File: config.mk
export PLATFORM = asap7
export DESIGN_NAME = inst_prefetch_queue
export DESIGN_NICKNAME = d
export VERILOG_FILES = /design/src/rtl/inst_prefetch_queue.sv
export SDC_FILE = /design/constraint.sdc
export NUM_CORES = 1
export LEC_CHECK = 0
export BUFFER_PORTS_ARGS = -buffer_cell BUFx3_ASAP7_75t_R
export CAP_MARGIN = 20
export CORE_MARGIN = 1
export CORE_UTILIZATION = 42
export CORNER = TC
export CTS_BUF_LIST = BUFx16f_ASAP7_75t_R
export DETAILED_ROUTE_END_ITERATION = 12
export PLACE_DENSITY_LB_ADDON = 0.2
export SETUP_SLACK_MARGIN = 40.0
export SYNTH_ARGS = -nofsm -noshare
export SYNTH_HDL_FRONTEND = slang
export SYNTH_SLANG_ARGS = --single-unit
File: constraint.sdc
# times in ps, capacitances in fF
create_clock -name clk -period 461 [get_ports clk]
set_input_delay 0 -clock clk [delete_from_list [all_inputs] [get_ports clk]]
set_output_delay 0 -clock clk [all_outputs]
set_load 2 [all_outputs]
File: src/rtl/inst_prefetch_queue.sv
// Instruction prefetch queue between fetch and the decoder: bytes enter one per cycle,
// whole instructions (1..MAX_PULL bytes) leave from a combinational head window.
module inst_prefetch_queue #(
  parameter int DATA_W   = 8,
  parameter int DEPTH    = 16,
  parameter int MAX_PULL = 3,
  parameter int ADDR_W   = 16,
  parameter logic [ADDR_W-1:0] RESET_ADDR = '0
) (
  input  logic                         clk,
  input  logic                         queue_reset,
  input  logic [DATA_W-1:0]            queue_in,
  input  logic                         queue_push,
  output logic                         queue_full,
  output logic [MAX_PULL*DATA_W-1:0]   queue_out,
  output logic [$clog2(DEPTH+1)-1:0]   queue_count,
  input  logic                         queue_pull,
  input  logic [1:0]                   queue_pull_len,
  input  logic                         queue_flush,
  input  logic [ADDR_W-1:0]            queue_flush_addr,
  output logic [ADDR_W-1:0]            fetch_pc,
  output logic [ADDR_W-1:0]            head_pc,
  output logic                         queue_err
);

  localparam int PTR_W = $clog2(DEPTH);
  localparam int CNT_W = $clog2(DEPTH+1);
  localparam logic [CNT_W-1:0] FULL_CNT = CNT_W'(DEPTH);
  localparam logic [1:0]       MAX_LEN  = 2'(MAX_PULL);

  logic [DATA_W-1:0] r_mem [DEPTH];
  logic [PTR_W-1:0]  r_wp;
  logic [PTR_W-1:0]  r_rp;
  logic [CNT_W-1:0]  r_count;
  logic [ADDR_W-1:0] r_fetch_pc;
  logic [ADDR_W-1:0] r_head_pc;
  logic              r_err;

  logic              w_push_acc;
  logic              w_len_ok;
  logic              w_pull_acc;
  logic [CNT_W-1:0]  w_pull_cnt;

  // Space is judged on the pre-edge count; a same-cycle pull never makes room for a push.
  assign w_push_acc = queue_push & (r_count < FULL_CNT);
  assign w_len_ok   = (queue_pull_len != 2'd0) & (queue_pull_len <= MAX_LEN);
  assign w_pull_acc = queue_pull & w_len_ok & (CNT_W'(queue_pull_len) <= r_count);
  assign w_pull_cnt = w_pull_acc ? CNT_W'(queue_pull_len) : '0;

  always_ff @(posedge clk) begin
    if (queue_reset) begin
      r_wp       <= '0;
      r_rp       <= '0;
      r_count    <= '0;
      r_fetch_pc <= RESET_ADDR;
      r_head_pc  <= RESET_ADDR;
      r_err      <= 1'b0;
    end else if (queue_flush) begin
      r_wp       <= '0;
      r_rp       <= '0;
      r_count    <= '0;
      r_fetch_pc <= queue_flush_addr;
      r_head_pc  <= queue_flush_addr;
      r_err      <= 1'b0;
    end else begin
      if (w_push_acc) begin
        r_wp       <= r_wp + 1'b1;
        r_fetch_pc <= r_fetch_pc + 1'b1;
      end
      if (w_pull_acc) begin
        r_rp      <= r_rp + PTR_W'(queue_pull_len);
        r_head_pc <= r_head_pc + ADDR_W'(queue_pull_len);
      end else if (queue_pull) begin
        r_err <= 1'b1;
      end
      r_count <= r_count + CNT_W'(w_push_acc) - w_pull_cnt;
    end
  end

  // Storage keeps its contents through reset; only the pointers are cleared.
  always_ff @(posedge clk) begin
    if (w_push_acc & ~queue_flush & ~queue_reset) begin
      r_mem[r_wp] <= queue_in;
    end
  end

  for (genvar gi = 0; gi < MAX_PULL; gi++) begin : g_win
    assign queue_out[gi*DATA_W +: DATA_W] = r_mem[r_rp + PTR_W'(gi)];
  end

  assign queue_full  = (r_count == FULL_CNT);
  assign queue_count = r_count;
  assign fetch_pc    = r_fetch_pc;
  assign head_pc     = r_head_pc;
  assign queue_err   = r_err;

endmodule

# --- After elaboration in Yosys (flattened, before gate mapping) ---
# Memory sizes are Yosys's and may differ from the RTL's. A register that Yosys moved wholly into a read port is not among the register bits.
# Cells that the tools add are included.
op_classes:
  n_lt_le_gt_ge: 2
  muxes: 9
  n_addsub: 8
  n_eq_ne: 1
  n_bitwise: 8
  reduce_logical: 5
ops:
  columns: ["op", "n"]
  rows:
  - ["16-bit 2-to-1 mux", 4]
  - ["16-bit by 1-bit adder with 16-bit output (second input constant)", 1]
  - ["16-bit by 2-bit adder with 16-bit output", 1]
  - ["4-bit by 1-bit adder with 4-bit output (second input constant)", 2]
  - ["4-bit 2-to-1 mux", 2]
  - ["2-bit nonzero test", 3]
  - ["5-bit by 1-bit adder with 5-bit output", 1]
  - ["1-bit bitwise AND", 5]
  - ["5-bit equality test (second input constant)", 1]
  - ["2-bit by 5-bit less-or-equal comparator with 1-bit output", 1]
  - ["5-bit less-than comparator (second input constant)", 1]
  - ["5-bit by 2-bit subtractor with 5-bit output", 1]
  - ["4-bit by 2-bit adder with 4-bit output", 1]
  - ["4-bit by 2-bit adder with 4-bit output (second input constant)", 1]
  - ["1-bit inverter", 3]
  - ["1-bit 2-to-1 mux", 2]
  - ["2-bit 2-to-1 mux", 1]
  - ["2-bit AND reduction", 1]
  - ["2-bit OR reduction", 1]
totals:
  memories: 1
  ram_bits: 128
  elab_cells: 40
  ff_bits: 46
mem_list:
  columns: ["memory", "depth", "word_bits", "rd", "rd_clocked_by_memory_dff", "wr", "line", "source"]
  rows:
  - ["r_mem", 16, 8, 3, 1, 1, "31", "logic [DATA_W-1:0] r_mem [DEPTH];"]

# --- Depth between registers and ports, before layout ---
# Gate-level depths: netlist of run 1.
logic_depth:
  depth_word: 6
  ltp_mapped: 9
  depth_no_buf: 9

# --- Worst setup path after synthesis of run 1 ---
# No wires, ideal clock.
synth_timing:
  path_type: "reg-to-reg"
  start: "register r_count[4] (netlist: queue_count[4])"
  end: "register r_count[3] (netlist: queue_count[3])"
  arrival_time_ps: 354.6
  required_ps: 443.8
  slack_ps: 89.2
  path_stages_with_launch: 10
  period_less_slack_ps: 371.8
  setup_time_ps: 17.2
  cell_sequence: "DFFHQNx1 -> AND3x1 -> AO31x2 -> XNOR2x2 -> NOR2x1 -> FAx1 -> FAx1 -> XNOR2x2 -> XNOR2x2 -> AND2x2"
synth_via:
  elab_chain_len: 4
  word_cells_on_any_way: 7
synth_rtl:
  columns: ["element", "line", "source"]
  rows:
  - ["start, declared", "34", "logic [CNT_W-1:0] r_count;"]
  - ["start signal, assigned", "76", "r_count <= r_count + CNT_W'(w_push_acc) - w_pull_cnt;"]
  - ["5-bit less-than comparator / 2-bit by 5-bit less-or-equal comparator with 1-bit output (equally long branches)", "45, 47", null]
  - ["1-bit bitwise AND (on tied branches)", "45, 47", null]
  - ["5-bit by 1-bit adder with 5-bit output / 2-bit 2-to-1 mux (equally long branches)", "76, 48", null]
  - ["5-bit by 2-bit subtractor with 5-bit output (*)", "76", null]
# Every way passes the cells marked *; elsewhere a longest branch is shown, timed or not.
# A chain may end at the register's enable or synchronous reset.

# --- Final worst setup path of run 1 ---
layout_timing:
  start: "register r_rp[1]"
  end: "output port queue_out[17]"
layout_via:
  elab_chain_len: 2
layout_rtl:
  columns: ["element", "line", "source"]
  rows:
  - ["start, declared", "33", "logic [PTR_W-1:0] r_rp;"]
  - ["start signal, assigned", "71", "r_rp <= r_rp + PTR_W'(queue_pull_len);"]
  - ["4-bit by 2-bit adder with 4-bit output", "88", "assign queue_out[gi*DATA_W +: DATA_W] = r_mem[r_rp + PTR_W'(gi)];"]
  - ["memory 16 x 8 bit", null, null]
  - ["end, declared", "15", "output logic [MAX_PULL*DATA_W-1:0] queue_out,"]
# Every way passes these cells.

==> results.rst, run 1 <==
.. list-table::
   :header-rows: 1

   * - Metric
     - Value
   * - Time the final worst path needs with I/O delays and setup
     - 414 ps
   * - Crit path top cell by count
     - BUFx3_ASAP7_75t_R
   * - M4 Wirelength
     - 526 µm
   * - Max H-tree Level
     - 4
   * - Clock insertion delay at the later pin of the skew report
     - 63 ps
   * - Crit-path slowest cell
     - DFFHQNx3_ASAP7_75t_R
   * - Number of clock sinks
     - 178
   * - Total Die Area
     - 484 µm²
   * - Buffers from clock root to sink, at most
     - 2
   * - Wire length the detailed router placed on M2
     - 1.82 mm
   * - Clock transition at the registers of the reported paths
     - 13 ps
   * - Critical Path Start Type
     - flip-flop
   * - Remaining global-route overflow
     - 0
   * - Fraction of layout instances using a drive strength above 1
     - 38.6%
   * - Critical-path maximum fanout
     - 25
   * - Placed Area
     - 173 µm²
   * - Reg2Reg Setup Slack
     - 73 ps
   * - Kind of path behind the tightest hold check
     - primary input to flip-flop
   * - Endpoint kind of the worst setup timing path
     - primary output
   * - 1st-iter DRT viols
     - 408
   * - Warnings, synthesis
     - 1
   * - Number of I/O pins
     - 94
   * - Syn_area_per_cell
     - 0.118 µm²
   * - GPL Wtd Cong
     - 0.590
   * - Number of core rows
     - 73
   * - Required @ worst endpoint
     - 461 ps
   * - Outcome
     - completed
   * - Setup-failing EPs final
     - 0
   * - Number of I/O port buffers
     - 93
   * - Net count, final
     - 1552
   * - Critical path's top delay family
     - compound AO/OA/AOI/OAI gates
   * - CTS tree
     - done
   * - Post-detailed-route wirelength per cell
     - 2.91 µm
   * - Pwr Density
     - 6910 nW/µm²
   * - Count of placed standard cells including taps
     - 1568
   * - Clock tree root buffer cell
     - BUFx16f_ASAP7_75t_R
   * - Total setup buffers inserted after CTS
     - 0
   * - First drt pass iteration count
     - 4
   * - Global routing usage summed across all routing layers
     - 12.0%
   * - CP Data Arrival Time
     - 414 ps
   * - Classification of the worst setup path
     - flip-flop to primary output
   * - Fillcell total
     - 2039
   * - Setup TNS
     - 0 ps
   * - Maximum clock skew at final layout
     - 7.50 ps
   * - Hpwl dp
     - 3.23 mm
   * - Post-synthesis cell area
     - 168 µm²
   * - Storage cell area
     - 52.0 µm²
   * - Power Total
     - 0.00129 W
   * - Maximum number of pins on one net before global-route repair
     - 69
   * - Buf/Inv on CP
     - 2
   * - Most common flop cell mapped by yosys
     - DFFHQNx1_ASAP7_75t_R
   * - Static power due to leakage
     - 194 nW
   * - Largest incremental delay on the critical path
     - 105 ps
   * - Max Clk Rate
     - 2420 MHz
   * - Flops & latches, synth
     - 178
   * - Syn Inst Count
     - 1430
   * - Initial Util
     - 42.8%
   * - Diode count
     - 0
   * - Antenna Nets Post-Route
     - 0
   * - Portion of the post-synthesis area used by sequential elements
     - 30.9%
   * - Final Hold Viols
     - 0
   * - Post-route DRC
     - 0
   * - First-pass GRT wire length
     - 7.02 mm
   * - P&R area growth vs syn
     - 10.8%
   * - Least-Margin Pin Slew
     - 179 ps
   * - Unrepaired setup endpoints after global routing
     - false
   * - Share of synthesized registers carrying an async set or reset
     - 0%
   * - Number of buffers created by CTS
     - 17
   * - Filler-free cell count of the finished design
     - 1676
   * - Peak supply drop
     - 2.88 mV
   * - Length of routed M3 wiring
     - 2.41 mm
   * - Final worst path period share
     - 89.7%
   * - Vias in the first global route
     - 11861
   * - Summed area of non-filler cells in the final layout
     - 186 µm²
   * - Number of distinct library cells after synthesis
     - 37
   * - Die Span Y
     - 22.0 µm
   * - Placeable Area
     - 393 µm²
   * - Post-Route WL
     - 4.88 mm
   * - Syn Nets
     - 1465
   * - Chip width
     - 22.0 µm
   * - Multi-input combinational cell area
     - 101 µm²
   * - Vias/cell
     - 8.42
   * - Total number of vias
     - 14116
   * - Worst slew margin relative to its limit
     - 43.9%
   * - Sequence of cells on the critical path
     - BUFx3 > AND2x2 > OA21x2 > OA211x2 > AOI21x1 > AO21x1 > BUFx3
   * - Post-placement worst setup slack
     - 70.1 ps
   * - Max Slew Vio Count
     - 0
   * - Max-cap violation count
     - 0
   * - Post-layout worst setup margin
     - 47.3 ps
-- metrics by stage --
stage | hold slack, ps | utilization [%]
after floorplan | 8.20 | -
after global placement | 27.5 | 44.1
after detailed placement | 27.5 | 44.1
after CTS | 1.55 | 47.4
after global routing | 5.69 | 47.4
final | 7.16 | 47.4
-- metal layers --
layer / track usage, % / part of all wire (%)
M6: 0 / 0
M2: 28.1 / 37
M7: 0 / 0
M4: 2.43 / 11
M5: 2.77 / 2.5
M3: 24.6 / 49
-- cells in the mapped netlist (2+ instances only) --
library cell	count	area, µm²
AND2x2_ASAP7_75t_R	35	3.06
AND3x1_ASAP7_75t_R	45	3.94
AND4x1_ASAP7_75t_R	6	0.612
AND5x1_ASAP7_75t_R	2	0.233
AO21x1_ASAP7_75t_R	165	14.4
AO221x1_ASAP7_75t_R	24	3.50
AO31x2_ASAP7_75t_R	2	0.467
AO32x1_ASAP7_75t_R	6	0.700
AOI21x1_ASAP7_75t_R	13	1.52
AOI221x1_ASAP7_75t_R	3	0.612
BUFx2_ASAP7_75t_R	103	7.51
BUFx3_ASAP7_75t_R	19	1.66
DFFHQNx1_ASAP7_75t_R	178	51.9
FAx1_ASAP7_75t_R	4	0.816
INVx1_ASAP7_75t_R	132	5.77
NAND2x1_ASAP7_75t_R	192	16.8
NOR2x1_ASAP7_75t_R	45	3.94
NOR3x1_ASAP7_75t_R	3	0.481
OA211x2_ASAP7_75t_R	130	15.2
OA21x2_ASAP7_75t_R	147	15.0
OA22x2_ASAP7_75t_R	3	0.437
OAI21x1_ASAP7_75t_R	32	3.73
OAI22x1_ASAP7_75t_R	6	0.875
OR2x2_ASAP7_75t_R	14	1.22
OR3x1_ASAP7_75t_R	58	5.07
OR4x1_ASAP7_75t_R	14	1.43
OR5x1_ASAP7_75t_R	13	1.52
XNOR2x2_ASAP7_75t_R	25	4.01
XOR2x2_ASAP7_75t_R	3	0.481
-- flip-flops by register name, indices dropped and copies added, names as in the netlist, named ones only --
register	cells
r_wp	4
fetch_pc	16
queue_err	1
head_pc	16
queue_count	5
r_mem	128
r_rp	4
-- cell families (layout without fill, tap and decap cells) --
kind of cell	after synthesis	in the layout	share of synthesized area, %
AO/OA/AOI/OAI	534	534	33.8
XOR/XNOR	29	29	2.78
adder cells (fa/ha/maj)	4	4	0.486
buffers and inverters	255	355	8.98
flip-flops	178	178	30.9
AND/OR/NAND/NOR	430	430	23.1
-- worst paths after layout --
check                 start              to  depth (start not counted)
min              queue_push     fetch_pc[6]                          4
max                 r_rp[1]   queue_out[17]                          7
max reg2reg  queue_count[4]  queue_count[3]                          9
min reg2reg     r_mem[8][7]     r_mem[8][7]                          2
-- cell type report --
class                           instances  area share [%]
Multi-Input combinational cell        997            54.3
Sequential cell                       178            27.9
Timing Repair Buffer                  191            8.52
Inverter                              132            3.12
Clock buffer                           18            3.10
Tap cell                              146            2.29
Clock inverter                         14           0.798
-- repair_timing --
action / in CTS / in global routing
hold endpoints to repair: 166 / 0
gates resized for setup: 1 / 3
hold buffers: 76 / 0
setup endpoints to repair: 6 / 1
gates cloned: 0 / 0
-- layout by cell type, fill, tap and decap left out, types with 4 or more instances in the layout --
master | Yosys | routed
XNOR2x2_ASAP7_75t_R | 25 | 25
DFFHQNx1_ASAP7_75t_R | 178 | 174
OR3x1_ASAP7_75t_R | 58 | 58
AOI21x1_ASAP7_75t_R | 13 | 13
OR4x1_ASAP7_75t_R | 14 | 14
AO32x1_ASAP7_75t_R | 6 | 6
INVx6_ASAP7_75t_R | 0 | 4
OR2x2_ASAP7_75t_R | 14 | 14
AND3x1_ASAP7_75t_R | 45 | 45
OAI21x1_ASAP7_75t_R | 32 | 32
FAx1_ASAP7_75t_R | 4 | 4
INVx3_ASAP7_75t_R | 0 | 5
AO221x1_ASAP7_75t_R | 24 | 24
INVx1_ASAP7_75t_R | 132 | 131
NOR2x1_ASAP7_75t_R | 45 | 45
AO21x1_ASAP7_75t_R | 165 | 165
BUFx16f_ASAP7_75t_R | 0 | 18
OR5x1_ASAP7_75t_R | 13 | 13
OAI22x1_ASAP7_75t_R | 6 | 6
BUFx6f_ASAP7_75t_R | 1 | 4
BUFx3_ASAP7_75t_R | 19 | 110
NAND2x1_ASAP7_75t_R | 192 | 192
BUFx2_ASAP7_75t_R | 103 | 76
OA211x2_ASAP7_75t_R | 130 | 130
AND2x2_ASAP7_75t_R | 35 | 35
OA21x2_ASAP7_75t_R | 147 | 147
AND4x1_ASAP7_75t_R | 6 | 6
-- worst register-to-register path: cells and delay by family (launching register included) --
family,cells,stage delay [ps]
adders and majority gates,2,70
DFF,1,74
AOI/OAI and AO/OA,1,34
and+or+nand+nor,3,88
xor gates and xnor gates,3,111
-- report_power, final --
| part | total [W] | internal, W | switching [W] |
|---|---|---|---|
| clock network | 0.000497 | 0.000283 | 0.000214 |
| registers | 0.000508 | 0.000486 | 0.0000214 |
| logic | 0.000283 | 0.000148 | 0.000135 |
| total | 0.00129 | 0.000917 | 0.000370 |
No activity file was read; power rests on OpenSTA's default activity.
==> inputs of run 2 (changes only) <==
Settings changed: CORE_MARGIN 1 to 1.2, CTS_BUF_LIST BUFx16f_ASAP7_75t_R to default.
==> results.rst, run 2 (same netlist as run 1, synthesis figures left out) <==
.. list-table::
   :header-rows: 1

   * - Metric
     - Value
   * - Outcome
     - completed
   * - Setup-failing EPs final
     - 0
   * - Worst slew margin relative to its limit
     - 44.5%
   * - Placed Area
     - 174 µm²
   * - CTS tree
     - done
   * - Required @ worst endpoint
     - 461 ps
   * - Max Slew Vio Count
     - 0
   * - Clock power share
     - 35.4%
   * - Number of I/O pins
     - 94
   * - M4 Wirelength
     - 530 µm
   * - Wire length the detailed router placed on M2
     - 1.81 mm
   * - Total number of vias
     - 14470
   * - Least-Margin Pin Slew
     - 178 ps
   * - Buffers from clock root to sink, at most
     - 2
   * - Maximum number of pins on one net before global-route repair
     - 93
   * - Length of routed M3 wiring
     - 2.46 mm
   * - Storage cell area
     - 52.0 µm²
   * - Critical Path Start Type
     - flip-flop
   * - Die Span Y
     - 22.4 µm
   * - Cell-internal power
     - 0.000884 W
   * - Clock insertion delay at the later pin of the skew report
     - 91 ps
   * - Final worst path period share
     - 94.3%
   * - Sequential fraction of design power
     - 40.6%
   * - Net count, final
     - 1635
   * - Vias in the first global route
     - 12320
   * - Time the final worst path needs with I/O delays and setup
     - 435 ps
   * - Fraction of power consumed by combinational cells
     - 24.0%
   * - Maximum clock skew at final layout
     - 7.08 ps
   * - Multi-input combinational cell area
     - 102 µm²
   * - Summed area of non-filler cells in the final layout
     - 194 µm²
   * - Endpoint kind of the worst setup timing path
     - primary output
   * - First drt pass iteration count
     - 4
   * - Static power due to leakage
     - 209 nW
   * - Worst hold-check slack
     - 5.22 ps
   * - Number of clock sinks
     - 178
   * - GPL Wtd Cong
     - 0.601
   * - Diode count
     - 0
   * - Critical-path maximum fanout
     - 65
   * - Chip width
     - 22.4 µm
   * - Final Hold Viols
     - 0
   * - Max-cap violation count
     - 0
   * - Classification of the worst setup path
     - flip-flop to primary output
   * - P&R area growth vs syn
     - 15.5%
   * - Fraction of layout instances using a drive strength above 1
     - 41.9%
   * - Kind of path behind the tightest hold check
     - primary input to flip-flop
   * - First-pass GRT wire length
     - 6.96 mm
   * - Total Die Area
     - 502 µm²
   * - Max FFs per register
     - 128
   * - Number of I/O port buffers
     - 93
   * - Number of buffers created by CTS
     - 17
   * - Power Total
     - 0.00124 W
   * - Register ranked first by flip-flop count
     - r_mem
   * - Max Clk Rate
     - 2300 MHz
   * - Antenna Nets Post-Route
     - 0
   * - Fillcell total
     - 2056
   * - Vias/cell
     - 8.23
   * - Setup TNS
     - 0 ps
   * - Pwr Density
     - 6380 nW/µm²
   * - Unrepaired setup endpoints after global routing
     - false
   * - Post-Route WL
     - 4.95 mm
   * - Number of core rows
     - 73
   * - Clock transition at the registers of the reported paths
     - 22 ps
   * - 1st-iter DRT viols
     - 398
   * - Share of the core filled with cells
     - 49.4%
   * - Post-route DRC
     - 0
   * - Hpwl dp
     - 3.19 mm
   * - Initial Util
     - 42.8%
   * - Peak supply drop
     - 2.19 mV
   * - Global routing usage summed across all routing layers
     - 11.1%
   * - Most frequent standard cell in the layout excluding fill and tap cells
     - NAND2x1_ASAP7_75t_R
   * - Post-detailed-route wirelength per cell
     - 2.81 µm
   * - Placeable Area
     - 393 µm²
   * - Remaining global-route overflow
     - 0
   * - Max H-tree Level
     - 4
   * - Sw Share
     - 28.5%
   * - Highest-count cells in the layout ignoring fill and taps
     - 191 x NAND2x1_ASAP7_75t_R, 173 x DFFHQNx1_ASAP7_75t_R, 165 x AO21x1_ASAP7_75t_R
   * - CP Data Arrival Time
     - 435 ps
   * - Clock tree root buffer cell
     - BUFx4_ASAP7_75t_R
   * - Switching power total
     - 0.000353 W
==> run 2: cell count changes in the layout (fill, tap and decap cells not counted), sizes merged <==
cell,before,now
INV,145,139
XNOR2,26,28
BUF,209,294
CKINVDC,1,2
XOR2,3,4
==> run 2: final timing paths <==
| kind | start | end | depth (start not counted) | slack [ps] |
|---|---|---|---|---|
| setup / recovery | r_rp[1] | queue_out[20] | 6 | 26 |
| hold / removal | queue_flush_addr[10] | head_pc[10] | 6 | 5 |
| setup reg to reg | queue_count[4] | queue_count[3] | 9 | 70 |
| hold reg to reg | r_mem[15][6] | r_mem[15][6] | 2 | 69 |
==> run 2: layout make-up <==
type | count | share of cell area (%)
clock buffer | 23 | 2.59
clock inverter | 9 | 0.699
inverter | 132 | 3.01
multi-input combinational | 1000 | 52.4
sequential | 178 | 26.8
tap | 146 | 2.19
timing repair buffer | 271 | 12.3
==> run 2: metrics by stage <==
stage / worst slack [ps] / cells
detailed placement: 69.8 / 1568
CTS: 38.9 / 1736
finish: 26.2 / 1759
global placement: 74.0 / 1568
floorplan: 89.2 / 1430
global route: 38.6 / 1759
==> run 2: what timing repair did <==
action                     4_1_cts  5_1_grt
hold endpoints to repair       178        0
setup buffers                    6       15
gates resized for setup          9       11
hold buffers                   130        0
setup endpoints to repair       16       24
gates cloned                     0        8
pin swaps                        2        8
==> run 2: power groups by stage <==
stage / sequential, W / combinational (W) / clock (W)
6_report: 0.000503 / 0.000297 / 0.000438
2_1_floorplan: 0.000515 / 0.000208 / 0
3_3_place_gp: 0.000520 / 0.000267 / 0
3_5_place_dp: 0.000520 / 0.000267 / 0
4_1_cts: 0.000503 / 0.000288 / 0.000441
5_1_grt: 0.000503 / 0.000309 / 0.000455
==> run 2: per-layer routing <==
metal | up-vias | share of wire [%] | track usage (%)
M1 | 5312 | - | -
M4 | 116 | 11 | 2.56
M5 | 0 | 3.0 | 3.04
M7 | - | 0 | 0
M6 | 0 | 0 | 0
M2 | 8004 | 37 | 25.3
M3 | 1038 | 50 | 23.0
==> run 2: critical path: stages (launching register included) <==
cell                  delay (ps)
DFFHQNx3_ASAP7_75t_R          88
BUFx10_ASAP7_75t_R            42
AND2x2_ASAP7_75t_R            65
AO221x1_ASAP7_75t_R           41
AO32x1_ASAP7_75t_R            37
OAI21x1_ASAP7_75t_R           16
BUFx3_ASAP7_75t_R             23
